===== config.mk =====
export PLATFORM = ihp-sg13g2
export DESIGN_NAME = tmr_channel_ctrl
export DESIGN_NICKNAME = d
export VERILOG_FILES = /design/src/rtl/tmr_channel_ctrl.sv
export SDC_FILE = /design/constraint.sdc
export NUM_CORES = 1
export LEC_CHECK = 0
export BUFFER_PORTS_ARGS = -buffer_cell sg13g2_buf_2
export CAP_MARGIN = 20
export CORE_MARGIN = 35
export CORE_UTILIZATION = 30
export DETAILED_ROUTE_END_ITERATION = 10
export SLEW_MARGIN = 20
export SYNTH_ARGS = -nofsm -noshare
export SYNTH_HDL_FRONTEND = slang
export SYNTH_SLANG_ARGS = --single-unit

===== constraint.sdc =====
create_clock -name clk -period 2.1 [get_ports clk]
set_input_delay 0.21 -clock clk [delete_from_list [all_inputs] [get_ports clk]]
set_output_delay 0.21 -clock clk [all_outputs]
set_load 0.005 [all_outputs]

===== src/rtl/tmr_channel_ctrl.sv =====
// Per-channel control for an 8-bit timer: count-source selection, TCNT advance/clear,
// compare-match and overflow events, TMO output, status flags and interrupt requests.
module tmr_channel_ctrl #(
  parameter int BIT_WIDTH = 8,
  parameter int PSC_W     = 13
) (
  input  logic                 clk,
  input  logic                 rst,
  input  logic [BIT_WIDTH-1:0] tcr,
  input  logic [3:0]           tcsr_os,
  input  logic [BIT_WIDTH-1:0] tcora,
  input  logic [BIT_WIDTH-1:0] tcorb,
  input  logic                 tcnt_wr,
  input  logic [BIT_WIDTH-1:0] tcnt_wdata,
  input  logic [2:0]           flag_clr,
  input  logic                 tmci,
  input  logic                 tmri,
  input  logic                 cascade_in,
  output logic [BIT_WIDTH-1:0] tcnt,
  output logic                 tmo,
  output logic [2:0]           flags,
  output logic [2:0]           irq,
  output logic                 ovf_pulse,
  output logic                 cma_pulse
);

  localparam logic [2:0] CKS_STOP  = 3'b000;
  localparam logic [2:0] CKS_P8    = 3'b001;
  localparam logic [2:0] CKS_P64   = 3'b010;
  localparam logic [2:0] CKS_PTOP  = 3'b011;
  localparam logic [2:0] CKS_CASC  = 3'b100;
  localparam logic [2:0] CKS_RISE  = 3'b101;
  localparam logic [2:0] CKS_FALL  = 3'b110;
  localparam logic [2:0] CKS_BOTH  = 3'b111;

  logic [PSC_W-1:0]     psc_r;
  logic                 tmci_s1_r, tmci_s2_r, tmci_prev_r;
  logic                 tmri_s1_r, tmri_s2_r, tmri_prev_r, tmri_rise_r;
  logic [BIT_WIDTH-1:0] tcnt_r, tcnt_nxt_s;
  logic                 tmo_r, tmo_nxt_s;
  logic [2:0]           flags_r;
  logic                 ovf_pulse_r, cma_pulse_r;
  logic                 tick_s, match_a_s, match_b_s, mclr_s, tmri_clr_s, ovf_s;
  logic                 tmci_rise_s, tmci_fall_s;
  logic [2:0]           cks_s;
  logic [1:0]           cclr_s, act_a_s, act_b_s, act_s;

  assign cks_s       = tcr[2:0];
  assign cclr_s      = tcr[4:3];
  assign tmci_rise_s = tmci_s2_r & ~tmci_prev_r;
  assign tmci_fall_s = ~tmci_s2_r & tmci_prev_r;

  // Prescaler plus synchronizers for the asynchronous TMCI/TMRI pins.
  always_ff @(posedge clk) begin
    if (rst) begin
      psc_r       <= {PSC_W{1'b0}};
      tmci_s1_r   <= 1'b0;
      tmci_s2_r   <= 1'b0;
      tmci_prev_r <= 1'b0;
      tmri_s1_r   <= 1'b0;
      tmri_s2_r   <= 1'b0;
      tmri_prev_r <= 1'b0;
      tmri_rise_r <= 1'b0;
    end else begin
      psc_r       <= psc_r + {{(PSC_W-1){1'b0}}, 1'b1};
      tmci_s1_r   <= tmci;
      tmci_s2_r   <= tmci_s1_r;
      tmci_prev_r <= tmci_s2_r;
      tmri_s1_r   <= tmri;
      tmri_s2_r   <= tmri_s1_r;
      tmri_prev_r <= tmri_s2_r;
      tmri_rise_r <= tmri_s2_r & ~tmri_prev_r;
    end
  end

  // Count-source selection.
  always_comb begin
    tick_s = 1'b0;
    case (cks_s)
      CKS_STOP: tick_s = 1'b0;
      CKS_P8:   tick_s = &psc_r[2:0];
      CKS_P64:  tick_s = &psc_r[5:0];
      CKS_PTOP: tick_s = &psc_r;
      CKS_CASC: tick_s = cascade_in;
      CKS_RISE: tick_s = tmci_rise_s;
      CKS_FALL: tick_s = tmci_fall_s;
      CKS_BOTH: tick_s = tmci_rise_s | tmci_fall_s;
      default:  tick_s = 1'b0;
    endcase
  end

  // A CPU write to TCNT swallows the tick, so no event can fire in that cycle.
  assign match_a_s  = tick_s & ~tcnt_wr & (tcnt_r == tcora);
  assign match_b_s  = tick_s & ~tcnt_wr & (tcnt_r == tcorb);
  assign tmri_clr_s = (cclr_s == 2'b11) & tmri_rise_r;
  assign mclr_s     = ((cclr_s == 2'b01) & match_a_s) | ((cclr_s == 2'b10) & match_b_s);
  assign ovf_s      = tick_s & ~tcnt_wr & (&tcnt_r) & ~mclr_s & ~tmri_clr_s;

  // Next counter value in priority order.
  always_comb begin
    tcnt_nxt_s = tcnt_r;
    if (tcnt_wr) begin
      tcnt_nxt_s = tcnt_wdata;
    end else if (tmri_clr_s || mclr_s) begin
      tcnt_nxt_s = {BIT_WIDTH{1'b0}};
    end else if (tick_s) begin
      tcnt_nxt_s = tcnt_r + {{(BIT_WIDTH-1){1'b0}}, 1'b1};
    end else begin
      tcnt_nxt_s = tcnt_r;
    end
  end

  // Action codes are ordered by priority, so the larger active code wins.
  assign act_a_s = match_a_s ? tcsr_os[1:0] : 2'b00;
  assign act_b_s = match_b_s ? tcsr_os[3:2] : 2'b00;
  assign act_s   = (act_a_s > act_b_s) ? act_a_s : act_b_s;

  // TMO output resolution.
  always_comb begin
    tmo_nxt_s = tmo_r;
    case (act_s)
      2'b00:   tmo_nxt_s = tmo_r;
      2'b01:   tmo_nxt_s = 1'b0;
      2'b10:   tmo_nxt_s = 1'b1;
      2'b11:   tmo_nxt_s = ~tmo_r;
      default: tmo_nxt_s = tmo_r;
    endcase
  end

  // Channel state: counter, output, flags (set beats clear) and event pulses.
  always_ff @(posedge clk) begin
    if (rst) begin
      tcnt_r      <= {BIT_WIDTH{1'b0}};
      tmo_r       <= 1'b0;
      flags_r     <= 3'b000;
      ovf_pulse_r <= 1'b0;
      cma_pulse_r <= 1'b0;
    end else begin
      tcnt_r      <= tcnt_nxt_s;
      tmo_r       <= tmo_nxt_s;
      flags_r     <= (flags_r & ~flag_clr) | {match_b_s, match_a_s, ovf_s};
      ovf_pulse_r <= ovf_s;
      cma_pulse_r <= match_a_s;
    end
  end

  assign tcnt      = tcnt_r;
  assign tmo       = tmo_r;
  assign flags     = flags_r;
  assign irq       = flags_r & tcr[7:5];
  assign ovf_pulse = ovf_pulse_r;
  assign cma_pulse = cma_pulse_r;

endmodule


**Word-level counts from Yosys, hierarchy flattened**

Cells that the tools add are included.

- Flip-flop bits (word level): 34
- Bits of input ports: 45
- Output and inout bits: 17
- Logic and storage cells: 72

- Add/sub/neg operators: 2
- $lt $le $gt $ge: 1
- Equality and inequality tests: 15
- Mux-type cells: 8
- Bitwise logic cells: 25
- Reduce and logical (&&, ||, !) cells: 8

Operators by type and width:

| operator | number |
|---|---|
| two-way mux 8 bit | 3 |
| == test 8 bit | 2 |
| adder 13 x 1 -> 13 bit (second input constant) | 1 |
| AND reduction 13 bit | 1 |
| bitwise AND 1 bit | 12 |
| == test 3 bit (second input constant) | 4 |
| adder 8 x 1 -> 8 bit (second input constant) | 1 |
| == test 2 bit (second input constant) | 4 |
| case mux 1 bit (8 select lines) | 1 |
| AND reduction 8 bit | 1 |
| inverter 1 bit | 7 |
| bitwise AND 3 bit | 2 |
| == test 3 x 2 -> 1 bit (second input constant) | 2 |
| two-way mux 2 bit | 3 |
| AND reduction 6 bit | 1 |
| == test 2 x 1 -> 1 bit (second input constant) | 2 |
| == test 3 x 1 -> 1 bit (second input constant) | 1 |
| zero test 3 bit | 1 |
| inverter 3 bit | 1 |
| bitwise OR 3 bit | 1 |
| case mux 1 bit (3 select lines) | 1 |
| AND reduction 3 bit | 1 |
| nonzero test 3 bit | 1 |
| > comparator 2 bit | 1 |
| 3 further kinds | 4 |

**Depth between registers and ports, before layout**

Gate-level depths: netlist (run 1).

- Depth in word-level cells: 12
- Depth in mapped cells: 9
- Depth with buffers taken out: 7

**Worst setup path before layout (run 1)**

No wires, ideal clock.

- Kind: register -> register
- From: register psc_r[0]
- To: register tmo_r (netlist: tmo)
- Library setup time: 0.117 ns
- Arrival time: 1.195 ns
- Data required time: 1.983 ns
- Setup slack: 0.789 ns
- Cell stages (with the launch flop): 8
- Buffers on the path: 0
- Clock period less this slack: 1.311 ns
- Cell sequence: dfrbpq_1 and3_2 and4_2 nand4_1 nand3_1 nand3_1 o21ai_1 a21o_1

- Longest elaborated chain between the ends: 9
- Elaborated cells between the ends (all ways): 16
- Classes of those cells: order compare (1); eq/ne (3); mux (5); bitwise (3); reduce/logical (4)

RTL lines:

| item | RTL line | text |
|---|---|---|
| start: declaration | 36 | `logic [PSC_W-1:0] psc_r;` |
| start signal: assignment | 56 | `psc_r <= {PSC_W{1'b0}};` |
| start signal: assignment | 65 | `psc_r <= psc_r + {{(PSC_W-1){1'b0}}, 1'b1};` |
| AND reduction 13 bit (tied with other cells) | 83 | `CKS_PTOP: tick_s = &psc_r;` |
| case mux 1 bit (8 select lines) * | 79 | `case (cks_s)` |
| bitwise AND 1 bit * | 93, 94 |  |
| bitwise AND 1 bit (on tied branches) | 93, 94 |  |
| two-way mux 2 bit (on tied branches) | 114, 115 |  |
| > comparator 2 bit | 116 | `assign act_s = (act_a_s > act_b_s) ? act_a_s : act_b_s;` |
| two-way mux 2 bit * | 116 |  |
| == test 2 x 1 -> 1 bit or == test 2 bit (tied branches) | 121 | `case (act_s)` |
| case mux 1 bit (3 select lines) | 121 |  |
| end signal: assignment | 140 | `tmo_r <= tmo_nxt_s;` |
| end: declaration | 40 | `logic tmo_r, tmo_nxt_s;` |

Mark *: on every way between the ends. The rest lies on a longest branch, timed or not.
A chain may end at the register's enable or synchronous reset.

**Worst setup path in the final report (run 1)**

- From: register psc_r[0]
- To: register tcnt_r[4] (netlist: tcnt[4])

- Longest elaborated chain between the ends: 9
- Elaborated cells between the ends (all ways): 14
- Classes of those cells: mux (3); bitwise (6); reduce/logical (5)

RTL lines:

| item | RTL line | text |
|---|---|---|
| AND reduction 13 bit (tied with other cells) | 83 |  |
| case mux 1 bit (8 select lines) * | 79 |  |
| bitwise AND 1 bit | 93, 94 |  |
| bitwise AND 1 bit (on tied branches) | 93, 94 |  |
| bitwise AND 1 bit | 96 | `assign mclr_s = ((cclr_s == 2'b01) & match_a_s) \| ((cclr_s == 2'b10) & match_b_s);` |
| bitwise OR 1 bit | 96 |  |
| logical OR 1 bit | 104 | `end else if (tmri_clr_s \|\| mclr_s) begin` |
| two-way mux 8 bit | 104 |  |
| two-way mux 8 bit | 102 | `if (tcnt_wr) begin` |
| end signal: assignment | 133 | `tcnt_r <= {BIT_WIDTH{1'b0}};` |
| end signal: assignment | 139 | `tcnt_r <= tcnt_nxt_s;` |
| end: declaration | 39 | `logic [BIT_WIDTH-1:0] tcnt_r, tcnt_nxt_s;` |

Marked as above.

==> summary.md, run 1 <==
| Metric | Value |
|---|---|
| Die H | `177 um` |
| Core ar. | `0.0109 mm^2` |
| Starting Density | `0.316` |
| Total grt overflow | `0` |
| Worst Hold End | `tmri_s1_r$_SDFF_PP0_` |
| WP data arrival | `1.65 ns` |
| Hold path startpoint | `tmri` |
| DR pass1 iterations | `4` |
| Slew headroom | `0.908` |
| Placer's final routability congestion estimate | `0.540` |
| Reg2reg start | `psc_r[0]$_SDFF_PP0_` |
| Yosys Warn Count | `1` |
| Seq/Total Area, Yosys | `0.485` |
| Fin. max-slew vios | `0` |
| Cell variety after synth | `30` |
| Max Cap Viol | `0` |
| Avg Inst Size Synth | `16.4 um^2` |
| CP Capture Type | `register` |
| Drt drc | `0` |
| Layout area overhead | `27.9%` |
| CTS tree | `built` |
| Worst reg2reg endpoint | `tcnt[4]$_SDFFE_PP0P_` |
| Routed WL | `8180 um` |
| Violation count after the first detailed-route iteration | `57` |
| Post-CTS setup buffers | `0` |
| Clock-pin slew on the worst setup and hold paths | `0.04 ns` |
| Unrepaired setup endpoints after global routing | `false` |
| Worst-Skew Late Latency | `0.23 ns` |
| GRT Resource Usage Total | `0.0353` |
| Placed Area | `0.00423 mm^2` |
| Cell Pwr Density | `310 mW/mm^2` |
| Routed wire per std cell | `25.5 um` |
| Nets | `362` |
| Least-Margin Pin Slew | `0.230 ns` |
| Port bufs | `61` |
| Count of standard-cell rows | `27` |
| Initial antenna violation count | `0` |
| Final std cells w/o fill | `321` |
| TAP cells | `0` |
| Netlist Area Pre-Place | `0.00344 mm^2` |
| Design area | `0.00440 mm^2` |
| Chip width | `177 um` |
| Share of the cycle needed by the critical path after routing | `0.738` |
| F_max | `645 MHz` |
| Num ports | `62` |
| Antenna viol nets, final | `0` |
| Hold Slack | `0.133 ns` |
| Metal4 wire length | `115 um` |
| P_leak | `419 nW` |
| Cell count of the worst hold path | `2` |
| Wire length on Metal3 | `3900 um` |
| Post-CTS sizing | `0` |
| Synth Instances | `210` |
| Post-route setup TNS | `0 ns` |
| Startpoint types | `register` |
| Final HPWL DP | `6870 um` |
| Class of the worst hold path | `primary input to register` |
| Clock Sinks | `34` |
| Peak VDD IR | `0.00347 V` |
| Vias per cell | `5.18` |
| CTS hold repair buffers | `0` |
| Metal2 wire length | `4160 um` |
| Bufs on Longest Clock Path | `2` |
| Diode count | `0` |
| Routed vias | `1663` |
| # setup viols final | `0` |
| Worst reg-to-reg path cell count | `8` |
| Clk_skew | `0.00648 ns` |
| Outcome | `completed` |
| Fin. Hold Viols | `0` |
| Max-fanout violation count | `0` |
| First-pass GRT wire length | `11900 um` |
| Placed insts | `306` |
| R2r setup slk | `0.55 ns` |
| Synthesis-stage register bit count | `34` |
| Crit Path Category | `register to register` |
| Crit-path max FO | `6` |
| Die area | `0.0313 mm^2` |
| Vias in the first global route | `1702` |
| CTS buffer count | `9` |
| Filler cell count | `700` |
| Layout cell share with drive strength beyond 1 | `0.240` |
| Critical Path RT | `2.20 ns` |
| H-tree depth | `3` |
| Clock period minus worst slack | `1.55 ns` |
| Largest net degree at the start of global routing | `9` |
| Root buf cell | `buf_4` |
[per-layer routing]
layer	share of wire	track usage
Metal2	0.51	0.0827
Metal3	0.48	0.0605
Metal4	0.014	0
Metal5	0	0
[power breakdown]
group | total (W) | switching, W | internal (W)
logic | 0.000127 | 0.0000637 | 0.0000629
registers | 0.000913 | 0.0000147 | 0.000898
clock network | 0.000321 | 0.000156 | 0.000165
[synthesized netlist by cell type (all sizes together)]
master	count	area share
nand2	8	0.017
nor4	2	0.0063
tiehi	1	0.0021
buf	10	0.024
nand2b	5	0.013
and4	3	0.013
nor2	19	0.041
nand4	10	0.032
nor2b	15	0.040
inv	7	0.012
and3	3	0.011
dfrbpq	34	0.48
a22oi	11	0.035
a21o	2	0.0074
nand3	12	0.032
nor3	7	0.023
or2	1	0.0026
xor2	7	0.030
a21oi	12	0.032
xnor2	21	0.089
and2	9	0.024
nand3b	2	0.0074
o21ai	9	0.024
[layout by cell type, fill, tap and decap left out, drive strengths merged, types with 3 or more instances in the layout]
cell,count
nor3,7
inv,13
a22oi,11
nand3,12
and4,3
xor2,7
nand2,8
dfrbpq,34
and2,9
nand4,10
tiehi,34
nor2b,15
buf,82
xnor2,21
nand2b,5
a21oi,12
and3,3
nor2,19
o21ai,9
[through the flow]
step	setup WS, ns	power [W]	util
after floorplan	0.789	0.000991	-
after global placement	0.621	0.00105	0.389
after detailed placement	0.564	0.00105	0.389
after CTS	0.557	0.00137	0.404
after global routing	0.443	0.00142	0.404
final	0.550	0.00136	0.404
[critical path: stages, from the launching register on]
cell,delay (ns)
dfrbpq_1,0.21
and3_2,0.18
and4_2,0.23
nand4_1,0.19
and4_1,0.20
buf_1,0.14
nor3_1,0.13
o21ai_1,0.09
a21oi_1,0.06
[flip-flops by register name (all words and copies together), names as in the netlist]
signal       flops
tmri_prev_r      1
tmri_s2_r        1
tmri_s1_r        1
tmo              1
tmri_rise_r      1
flags            3
tcnt             8
tmci_s1_r        1
cma_pulse        1
psc_r           13
tmci_s2_r        1
tmci_prev_r      1
ovf_pulse        1
[cells by family (layout without fill, tap and decap cells)]
kind of cell           after synthesis  after routing  share of synthesized area
AO/OA/AOI/OAI                       34             34                     0.0976
XOR/XNOR                            28             28                      0.118
buffers and inverters               17             95                     0.0359
flip-flops                          34             34                      0.485
other                                1             34                    0.00211
AND/OR/NAND/NOR                     96             96                      0.261
[cell type report]
cell class	instances	area, um^2	area share
clock buffers	9	131	0.0297
clock inverters	6	32.7	0.00743
inverters	7	39.9	0.00908
multi-input cells	158	1640	0.373
flip-flops and latches	34	1670	0.379
tie cells	34	247	0.0561
repair buffers	73	640	0.146
[worst max path at each step]
stage	endpoint	slack, ns	startpoint	cells past startpoint
after floorplan	tmo$_SDFFE_PP0N_	0.79	psc_r[0]$_SDFF_PP0_	7
after global placement	tcnt[4]$_SDFFE_PP0P_	0.62	psc_r[0]$_SDFF_PP0_	8
after detailed placement	tcnt[4]$_SDFFE_PP0P_	0.56	psc_r[0]$_SDFF_PP0_	8
after CTS	tcnt[4]$_SDFFE_PP0P_	0.56	psc_r[0]$_SDFF_PP0_	8
after global routing	tcnt[4]$_SDFFE_PP0P_	0.44	psc_r[0]$_SDFF_PP0_	8
final	tcnt[4]$_SDFFE_PP0P_	0.55	psc_r[0]$_SDFF_PP0_	8
Note: power is estimated with default switching activity, not from simulation.
==> run 2, diff against run 1 <==
==> constraint.sdc (replaced) <==
create_clock -name clk -period 1.3 [get_ports clk]
set_input_delay 0.13 -clock clk [delete_from_list [all_inputs] [get_ports clk]]
set_output_delay 0.13 -clock clk [all_outputs]
set_load 0.005 [all_outputs]
==> summary.md, run 2 (synthesized netlist as in run 1, its figures left out) <==
| Metric | Value |
|---|---|
| Outcome | `complete, but fails checks` |
| Failing checks | `negative setup slack` |
| Placed insts | `330` |
| Diode count | `0` |
| Critical Path RT | `1.40 ns` |
| Crit Path Category | `register to register` |
| Commonest non-fill, non-tap cell in the layout | `buf_2` |
| Largest net degree at the start of global routing | `9` |
| Fin. Hold Viols | `0` |
| Chip width | `177 um` |
| Routed wire per std cell | `23.9 um` |
| Slew headroom | `0.922` |
| Share of the cycle needed by the critical path after routing | `1.02` |
| R2r setup slk | `-0.03 ns` |
| Peak VDD IR | `0.00836 V` |
| Final HPWL DP | `7130 um` |
| Vias in the first global route | `1888` |
| Starting Density | `0.316` |
| WP data arrival | `1.43 ns` |
| Hold Slack | `0.0609 ns` |
| Startpoint types | `register` |
| Num ports | `62` |
| Max FFs per register | `13` |
| Vias per cell | `5.02` |
| Routed vias | `1782` |
| Worst-Skew Late Latency | `0.22 ns` |
| Final std cells w/o fill | `355` |
| P_leak | `398 nW` |
| Die H | `177 um` |
| Count of standard-cell rows | `27` |
| Crit-path max FO | `5` |
| Clock-pin slew on the worst setup and hold paths | `0.04 ns` |
| # setup viols final | `6` |
| Fin util | `0.436` |
| CTS tree | `built` |
| Reg with most FFs | `psc_r` |
| DR pass1 iterations | `4` |
| Unrepaired setup endpoints after global routing | `true` |
| H-tree depth | `3` |
| Design area | `0.00474 mm^2` |
| Commonest non-fill, non-tap cells in the layout | `buf_2 (65), buf_1 (38), tiehi (34)` |
| Routed WL | `8490 um` |
| Root buf cell | `buf_4` |
| Worst setup margin | `-0.0284 ns` |
| CTS buffer count | `9` |
| Layout cell share with drive strength beyond 1 | `0.285` |
| Antenna viol nets, final | `0` |
| Total grt overflow | `0` |
| Initial antenna violation count | `0` |
| Layout area overhead | `38.0%` |
| Placed Area | `0.00442 mm^2` |
| Cell Pwr Density | `469 mW/mm^2` |
| CP Capture Type | `register` |
| F_max | `753 MHz` |
| Die area | `0.0313 mm^2` |
| First-pass GRT wire length | `12400 um` |
| GRT Resource Usage Total | `0.0362` |
| Nets | `396` |
| Clk_skew | `0.00562 ns` |
| Violation count after the first detailed-route iteration | `62` |
| Bufs on Longest Clock Path | `2` |
| Placer's final routability congestion estimate | `0.540` |
| Port bufs | `61` |
| Clock Sinks | `34` |
| Class of the worst hold path | `primary input to register` |
| TAP cells | `0` |
| Core ar. | `0.0109 mm^2` |
| Least-Margin Pin Slew | `0.196 ns` |
| Fin. max-slew vios | `0` |
| Max Cap Viol | `0` |
| Drt drc | `0` |
| Clock period minus worst slack | `1.33 ns` |
| Max-fanout violation count | `0` |
run 2: path summary, 6_finish.rpt:
path                          start                      to  depth (start not counted)
min                            tmci    tmci_s1_r$_SDFF_PP0_                          2
max reg2reg     psc_r[1]$_SDFF_PP0_        tmo$_SDFFE_PP0N_                          7
max             psc_r[1]$_SDFF_PP0_        tmo$_SDFFE_PP0N_                          7
min reg2reg  tmri_prev_r$_SDFF_PP0_  tmri_rise_r$_SDFF_PP0_                          1
run 2: through the flow:
step           setup slack [ns]  power [W]  setup TNS, ns
2_1_floorplan            0.0221    0.00160              0
3_3_place_gp            0.00706    0.00170              0
3_5_place_dp            -0.0419    0.00170         -0.238
4_1_cts                 0.00963    0.00223              0
5_1_grt                 -0.0706    0.00232         -0.531
6_report                -0.0284    0.00223        -0.0507
run 2: timing repair:
| action | 4_1_cts | 5_1_grt |
|---|---|---|
| setup buffers | 4 | 6 |
| setup endpoints to repair | 10 | 13 |
| hold buffers | 0 | 0 |
| resized for setup | 3 | 19 |
| pin swaps | 1 | 14 |
run 2: per-layer routing:
metal / global-route usage / wire [um] / vias to the layer above
Metal1: - / - / 1005
Metal2: 0.0803 / 4200 / 763
Metal3: 0.0657 / 4220 / 14
Metal4: 0 / 75 / 0
Metal5: 0 / 0 / -
run 2: worst max-delay path, cell delays in order (launching register included):
cell      delay (ns)
dfrbpq_1        0.18
and3_2          0.14
and4_2          0.19
nand4_1         0.16
nand3_1         0.16
nand3_1         0.13
o21ai_1         0.12
a21o_1          0.12
run 2: power breakdown:
| part | internal, W | switching [W] | total, W |
|---|---|---|---|
| registers | 0.00146 | 0.0000185 | 0.00147 |
| clock network | 0.000267 | 0.000247 | 0.000514 |
| logic | 0.000122 | 0.000115 | 0.000237 |
| total | 0.00184 | 0.000380 | 0.00223 |
run 2: layout make-up:
cell class              instances  area (um^2)
inverters                       7         39.9
clock inverters                 6         32.7
tie cells                      34          247
flip-flops and latches         34         1680
fillers                       719         6130
repair buffers                107          933
clock buffers                   9          131
multi-input cells             158         1680
==> run 3, diff against run 2 <==
--- a/config.mk
+++ b/config.mk
@@ -8,8 +8,10 @@
 export BUFFER_PORTS_ARGS = -buffer_cell sg13g2_buf_2
 export CAP_MARGIN = 20
 export CORE_MARGIN = 35
-export CORE_UTILIZATION = 30
+export CORE_UTILIZATION = 47
 export DETAILED_ROUTE_END_ITERATION = 10
+export PLACE_DENSITY = 0.77
+export SKIP_CTS_REPAIR_TIMING = 1
 export SLEW_MARGIN = 20
 export SYNTH_ARGS = -nofsm -noshare
 export SYNTH_HDL_FRONTEND = slang
==> summary.md, run 3 (synthesized netlist as in run 1, its figures left out) <==
| Metric | Value |
|---|---|
| Fin. max-slew vios | `0` |
| Crit path max-delay family | `simple AND/OR/NAND/NOR gates` |
| Crit Path Category | `register to register` |
| Root buf cell | `buf_4` |
| Die H | `156 um` |
| WP buf/inv | `1` |
| Placer's final routability congestion estimate | `0.581` |
| Outcome | `complete, but fails checks` |
| DP Worst Slack | `-0.0314 ns` |
| Count of standard-cell rows | `21` |
| Reg with most FFs | `psc_r` |
| DR pass1 iterations | `4` |
| Worst-Skew Late Latency | `0.24 ns` |
| Routed vias | `1792` |
| Bufs on Longest Clock Path | `2` |
| Fin util | `0.688` |
| First-pass GRT wire length | `12100 um` |
| Filler cell count | `335` |
| Critical Path RT | `1.41 ns` |
| Layout area overhead | `35.7%` |
| Layout cell share with drive strength beyond 1 | `0.270` |
| CP cell instances | `and3_2, and4_2, nand4_1, and4_2, buf_8, nor3_2, o21ai_1, a21oi_1` |
| Commonest non-fill, non-tap cells in the layout | `buf_2 (65), tiehi (34), buf_1 (34)` |
| Routed wire per std cell | `24.6 um` |
| Antenna viol nets, final | `0` |
| Violation count after the first detailed-route iteration | `121` |
| Clk_skew | `0.00994 ns` |
| Peak VDD IR | `0.00363 V` |
| Unrepaired setup endpoints after global routing | `true` |
| Clock Sinks | `34` |
| Starting Density | `0.507` |
| Total grt overflow | `0` |
| WP data arrival | `1.42 ns` |
| Fin. Hold Viols | `0` |
| Vias in the first global route | `1793` |
| F_max | `763 MHz` |
| Largest net degree at the start of global routing | `9` |
| Vias per cell | `5.15` |
| Top cell by count, worst path | `and4_2` |
| Num ports | `62` |
| Crit-path max FO | `7` |
| GRT Resource Usage Total | `0.0462` |
| Chip width | `156 um` |
| Cell Pwr Density | `480 mW/mm^2` |
| Clock-pin slew on the worst setup and hold paths | `0.05 ns` |
| Core ar. | `0.00678 mm^2` |
| Max-fanout violation count | `0` |
| Diode count | `0` |
| CP Capture Type | `register` |
| Die area | `0.0242 mm^2` |
| Commonest non-fill, non-tap cell in the layout | `buf_2` |
| TAP cells | `0` |
| Hold Slack | `0.0449 ns` |
| Routed WL | `8550 um` |
| Class of the worst hold path | `primary input to register` |
| Max Cap Viol | `0` |
| Failing checks | `negative setup slack` |
| Final HPWL DP | `6900 um` |
| P_leak | `156 nW` |
| Max FFs per register | `13` |
| CTS buffer count | `9` |
| Share of the cycle needed by the critical path after routing | `1.01` |
| H-tree depth | `3` |
| Worst setup margin | `-0.00991 ns` |
| Initial antenna violation count | `0` |
| Clock period minus worst slack | `1.31 ns` |
| Drt drc | `0` |
| Port bufs | `61` |
| CTS tree | `built` |
| # setup viols final | `2` |
| Least-Margin Pin Slew | `0.246 ns` |
| Startpoint types | `register` |
| Nets | `389` |
| Slew headroom | `0.902` |
| Critical-path top delay cell | `and4_2` |
| Crit path largest cell delay | `0.21 ns` |
## run 3: cell count changes in the layout (fill, tap and decap cells not counted), sizes merged
cell / delta
buf: -7
## run 3: worst paths after layout
check	depth (start not counted)	from	to	slack (ns)
setup / recovery	8	psc_r[2]$_SDFF_PP0_	tcnt[3]$_SDFFE_PP0P_	-0.01
hold / removal	2	tmri	tmri_s1_r$_SDFF_PP0_	0.04
setup reg to reg	8	psc_r[2]$_SDFF_PP0_	tcnt[3]$_SDFFE_PP0P_	-0.01
hold reg to reg	1	tmri_prev_r$_SDFF_PP0_	tmri_rise_r$_SDFF_PP0_	0.23
## run 3: worst reg2reg max path, stage by stage (launching register included)
cell	delay, ns
dfrbpq_1	0.19
and3_2	0.14
and4_2	0.17
nand4_1	0.17
and4_2	0.21
buf_8	0.10
nor3_2	0.07
o21ai_1	0.07
a21oi_1	0.06
## run 3: metrics by stage
stage          TNS (ns)  instances  instance area, um^2  total power (W)
2_1_floorplan         0        243                 3680          0.00160
3_3_place_gp          0        326                 4380          0.00170
3_5_place_dp    -0.0631        326                 4380          0.00170
4_1_cts          -0.222        341                 4540          0.00223
5_1_grt          -0.663        348                 4660          0.00232
6_report        -0.0183        348                 4660          0.00224
## run 3: final cells by class
cell class / instances / area (um^2) / area share
inverter: 7 / 39.9 / 0.00856
sequential: 34 / 1670 / 0.359
multi-input combinational: 158 / 1680 / 0.360
clock buffer: 9 / 131 / 0.0280
timing repair buffer: 100 / 860 / 0.184
tie: 34 / 247 / 0.0529
clock inverter: 6 / 32.7 / 0.00700
## run 3: layer usage
layer	global-route usage	wire (um)
Metal2	0.117	4810
Metal3	0.0724	3640
Metal4	0	97
Metal5	0	0
## run 3: report_power, final
group	total (W)	switching, W	internal, W
clock	0.000538	0.000270	0.000267
sequential	0.00147	0.0000189	0.00145
combinational	0.000227	0.000113	0.000114
